[src/rtl/net_fanout_collector.sv]
// Accumulates per-net fanout counts from a record stream, then drains (net, count) pairs in ascending net order.
// Define NET_FANOUT_SKIP_ZERO_EN to drain only nonzero nets; otherwise every net 0..2**NET_W-1 is emitted.
module net_fanout_collector #(
  parameter int NET_W = 4,
  parameter int CNT_W = 5
) (
  input  logic             clk,
  input  logic             rst,
  input  logic             in_valid,
  output logic             in_ready,
  input  logic [NET_W-1:0] in_net,
  input  logic             in_last,
  output logic             out_valid,
  input  logic             out_ready,
  output logic [NET_W-1:0] out_net,
  output logic [CNT_W-1:0] out_count,
  output logic             out_last,
  output logic             busy,
  output logic             overflow
);

  localparam int SLOTS = 2 ** NET_W;
  localparam logic [1:0] S_IDLE  = 2'd0;
  localparam logic [1:0] S_ACCUM = 2'd1;
  localparam logic [1:0] S_DRAIN = 2'd2;
  localparam logic [CNT_W-1:0] CNT_MAX = {CNT_W{1'b1}};

  logic [1:0]       state_q, state_d;
  logic [CNT_W-1:0] cnt_q [SLOTS];
  logic [CNT_W-1:0] cnt_d [SLOTS];
  logic [NET_W-1:0] ptr_q, ptr_d;
  logic             overflow_q, overflow_d;

  logic             accept;
  logic             pop;
  logic             has_above;
  logic [NET_W-1:0] next_above;
  logic [NET_W-1:0] entry_ptr;

  assign in_ready  = (state_q != S_DRAIN);
  assign busy      = (state_q != S_IDLE);
  assign out_valid = (state_q == S_DRAIN);
  assign out_net   = ptr_q;
  assign out_count = out_valid ? cnt_q[ptr_q] : '0;
  assign out_last  = out_valid && !has_above;
  assign overflow  = overflow_q;

  assign accept = in_valid && in_ready;
  assign pop    = out_valid && out_ready;

`ifdef NET_FANOUT_SKIP_ZERO_EN
  // Nearest nonzero net strictly above the drain pointer.
  always_comb begin
    has_above  = 1'b0;
    next_above = '0;
    for (int i = SLOTS - 1; i >= 0; i--) begin
      if ((i > int'(ptr_q)) && (cnt_q[i] != '0)) begin
        has_above  = 1'b1;
        next_above = NET_W'(i);
      end
    end
  end

  // Lowest nonzero net after the final record has been counted.
  always_comb begin
    entry_ptr = '0;
    for (int i = SLOTS - 1; i >= 0; i--) begin
      if (cnt_d[i] != '0) entry_ptr = NET_W'(i);
    end
  end
`else
  assign has_above  = (ptr_q != {NET_W{1'b1}});
  assign next_above = ptr_q + 1'b1;
  assign entry_ptr  = '0;
`endif

  always_comb begin
    state_d    = state_q;
    ptr_d      = ptr_q;
    overflow_d = overflow_q;
    for (int i = 0; i < SLOTS; i++) cnt_d[i] = cnt_q[i];

    if (accept) begin
      if (cnt_q[in_net] == CNT_MAX) overflow_d = 1'b1;
      else                          cnt_d[in_net] = cnt_q[in_net] + 1'b1;
    end

    case (state_q)
      S_IDLE, S_ACCUM: begin
        if (accept) begin
          if (in_last) begin
            state_d = S_DRAIN;
            ptr_d   = entry_ptr;
          end else begin
            state_d = S_ACCUM;
          end
        end
      end
      S_DRAIN: begin
        if (pop) begin
          if (out_last) begin
            // Closing handshake wipes the table so the next netlist starts clean.
            state_d    = S_IDLE;
            ptr_d      = '0;
            overflow_d = 1'b0;
            for (int i = 0; i < SLOTS; i++) cnt_d[i] = '0;
          end else begin
            ptr_d = next_above;
          end
        end
      end
      default: state_d = S_IDLE;
    endcase
  end

  always_ff @(posedge clk or posedge rst) begin
    if (rst) begin
      state_q    <= S_IDLE;
      ptr_q      <= '0;
      overflow_q <= 1'b0;
      for (int i = 0; i < SLOTS; i++) cnt_q[i] <= '0;
    end else begin
      state_q    <= state_d;
      ptr_q      <= ptr_d;
      overflow_q <= overflow_d;
      for (int i = 0; i < SLOTS; i++) cnt_q[i] <= cnt_d[i];
    end
  end

endmodule
[config.mk]
export PLATFORM = asap7
export DESIGN_NAME = net_fanout_collector
export DESIGN_NICKNAME = d
export VERILOG_FILES = /design/src/rtl/net_fanout_collector.sv
export SDC_FILE = /design/constraint.sdc
export NUM_CORES = 1
export LEC_CHECK = 0
export ABC_AREA = 1
export BUFFER_PORTS_ARGS = -buffer_cell BUFx2_ASAP7_75t_R
export CORE_MARGIN = 2
export CORE_UTILIZATION = 63
export CORNER = BC
export DETAILED_ROUTE_END_ITERATION = 16
export PLACE_DENSITY = 0.92
export SLEW_MARGIN = 10
export SYNTH_ARGS = -nofsm -noshare
export SYNTH_HDL_FRONTEND = slang
export SYNTH_SLANG_ARGS = --single-unit
[constraint.sdc]
# times in ps, capacitances in fF
create_clock -name clk -period 320 [get_ports clk]
set_clock_uncertainty 20 [all_clocks]
set_input_delay 16 -clock clk [delete_from_list [all_inputs] [get_ports clk]]
set_output_delay 16 -clock clk [all_outputs]
set_load 5 [all_outputs]
==> results.tsv <==
stage	metric	value	unit
clock_tree	# H-tree levels	3	
min_path	worst min path class	in2async	
power	Sw Share	48.24	%
route	via/cell ratio	7.547	
route	Antenna Violating Nets Remaining	0	
cells_and_area	layout cell share with drive strength beyond 1	15.30	%
route	Starting DRT DRC Count	185	
clock_tree	postcts setup bufs	0	
timing	hold_ws	2.069	ps
synth	FF+latch count, synth	87	
clock_tree	Clock Pin Slew Worst Setup and Hold Paths	21	ps
route	Total Wirelength	2.392	mm
power	Power, Total	0.002488	W
timing	min Tclk post-route	298.1	ps
floorplanning	Ports	23	
power	net switching power figure	0.001200	W
power	Clock Power Share	10.8	%
timing	max-slew violations	0	
worst_setup_path	Max FO, Critical Path	24	
timing	relative slew slack	54.57	%
power	Seq pwr share	30.7	%
clock_tree	Clk Latency, worst-skew pair	51	ps
power	internal power	0.001288	W
route	drt wl/cell	2.311	um
floorplanning	initial core utilization	65.03	%
synth	Yosys top cell by area	DFFASRHQNx1	
worst_setup_path	required time worst endpoint	284	ps
synth	Ys Warns	1	
route	DRC Markers	0	
worst_setup_path	CP endpoint kind	output port	
cells_and_area	final net count	945	
cells_and_area	FF+latch area	32.98	um2
synth	Gate Count Post-Synth	827	
timing	setup TNS	0	ps
power	PwrDens	21450	nW/um2
cells_and_area	Post-Layout Cell Count	1035	
placed_design	Routability Congestion	0.6470	
floorplanning	die extent in y	17.00	um
job	max_cap viols	0	
global_routing	GR Util All Layers	10.23	%
timing	unrepaired setup endpoints after global routing	no	
synth	Synth cell types	29	
global_routing	global-route wire length before repair	3.745	mm
power	leak pwr	55.76	nW
cells_and_area	Multi-input gate area	62.58	um2
power	Combinational Power Share	58.5	%
floorplanning	Die X	17.00	um
synth	Synth top area share	30.97	%
timing	final setup vio count	0	
clock_tree	Num CTS Buffers	9	
placed_design	DP HPWL	1.722	mm
status	status	finished clean	
clock_tree	clk buf depth	2	
worst_setup_path	Setup CP Type	reg2out	
global_routing	grt ovf	0	
placed_design	Post-Place Cells	1004	
synth	ranking of synthesized cells by area	DFFASRHQNx1, OAI21x1, NAND3x1	
synth	register area share after synthesis	30.97	%
global_routing	vias in the first global route	7114	
power	Worst VDD drop	0.005434	V
placed_design	PortBufs	22	
synth	Syn Area/Cell	0.1288	um2
route	first-pass detailed-route iteration total	4	
cells_and_area	antenna cell count	0	
timing	Final Hold Viols	0	
floorplanning	core area	163.8	um2
worst_setup_path	Setup crit start kind	register	
timing	final worst slack	21.90	ps
clock_tree	TritonCTS sink count	87	
timing	worst-margin pin slew	145.4	ps
floorplanning	die footprint	289.1	um2
cells_and_area	Area growth, synth to finish	8.939	%
worst_setup_path	Worst Path Arrival	262	ps
timing	period utilization	93.16	%
clock_tree	CTS tree	done	
cells_and_area	Filler Cells Inserted	822	
floorplanning	# rows	47	
placed_design	pre-CTS setup slack	12.03	ps
synth	Mapped Area	106.5	um2
global_routing	largest net degree at the start of global routing	88	
timing	fmax	3355	MHz
route	Vias	7811	
clock_tree	Root Buffer Master	BUFx4	
## layer usage
| layer | vias up | wire [um] | track usage, % | share of wire [%] |
|---|---|---|---|---|
| M6 | 0 | 0 | 0 | 0 |
| M2 | 4253 | 754 | 23.58 | 32 |
| M7 | - | 0 | 0 | 0 |
| M4 | 41 | 346 | 2.236 | 14 |
| M3 | 651 | 1254 | 21.72 | 52 |
| M1 | 2866 | - | - | - |
| M5 | 0 | 37 | 1.854 | 1.5 |
## cells in the mapped netlist, drive strengths merged
cell       instances
XOR2               1
AOI22              3
AND3              14
NOR3               2
OA21              27
AOI21            100
INV              124
NOR2              94
AND2              11
DFFASRHQN         87
AOI221             1
OAI21            111
XNOR2              2
TIEHI              1
OR4                2
NAND3             80
NAND2             26
BUF               57
AO21              83
AO221              1
## cell usage in the layout (no fill, tap or decap)
cell,n
OR4x1,2
BUFx2,38
INVx2,5
AND2x2,11
INVx3,2
INVx5,1
AO221x1,1
DFFASRHQNx1,87
BUFx12,2
NAND2x2,7
NOR2x2,4
INVx1,117
OA21x2,27
OAI21x1,111
AND3x1,14
NOR3x1,2
INVx4,3
XNOR2x2,2
TIEHIx1,87
NAND3x1,80
BUFx4,9
BUFx24,1
NOR2x1,90
AO21x1,83
AOI21x1,100
XOR2x2,1
NAND2x1,19
BUFx3,19
AOI22x1,3
BUFx6f,12
AOI221x1,1
## cell type report
type | instances | area share [%]
multi-input combinational | 558 | 53.93
sequential | 87 | 28.42
timing repair buffer | 69 | 5.642
inverter | 124 | 4.825
tie | 87 | 3.280
tap | 94 | 2.362
clock buffer | 12 | 1.257
clock inverter | 4 | 0.2765
## sequential cells by signal, summed over array words and instances (netlist names)
register  count
out_net       4
state_q       2
overflow      1
cnt_q        80
## metrics by stage
step,utilization (%),area (um2)
after floorplan,-,110.3
after global placement,69.09,113.2
after detailed placement,69.09,113.2
after CTS,70.84,116.0
after global routing,70.84,116.0
final,70.84,116.0
## power by group through the flow
stage                     combinational, W  sequential (W)  clock (W)
after floorplan                    0.00126        0.000737          0
after global placement             0.00140        0.000768          0
after detailed placement           0.00142        0.000771          0
after CTS                          0.00144        0.000760   0.000268
after global routing               0.00151        0.000770   0.000279
final                              0.00146        0.000763   0.000270
## path summary, 6_finish.rpt
check,end,start,depth (start not counted),slack [ps]
worst min register to register,overflow,overflow,2,30
worst max register to register,cnt_q[25],cnt_q[5],11,30
worst min-delay path,cnt_q[48],rst,6,2
min in group clk,cnt_q[47],out_ready,5,12
worst max-delay path,out_count[0],out_net[0],8,22
max in group asynchronous,cnt_q[73],rst,6,231
## repair_timing
action,CTS,global route
resized for setup,0,0
hold endpoints to repair,102,0
hold buffers,15,0
## kinds of logic (layout without fill, tap and decap cells)
group,Yosys count,count (layout),synth area share (%)
AOI/OAI and AO/OA,326,326,33.25
xor gates and xnor gates,3,3,0.4517
buffers and inverters,181,209,10.24
DFF,87,87,30.97
other,1,87,0.04107
and+or+nand+nor,229,229,25.05
## critical path: stages, from the launching register on
cell and delay (ps):
DFFASRHQNx1 46, INVx1 17, BUFx3 29, OA21x2 25, OA21x2 16, OA21x2 17, OA21x2 16, OA21x2 15
BUFx2 19
Note: power is estimated with default switching activity, not from simulation.
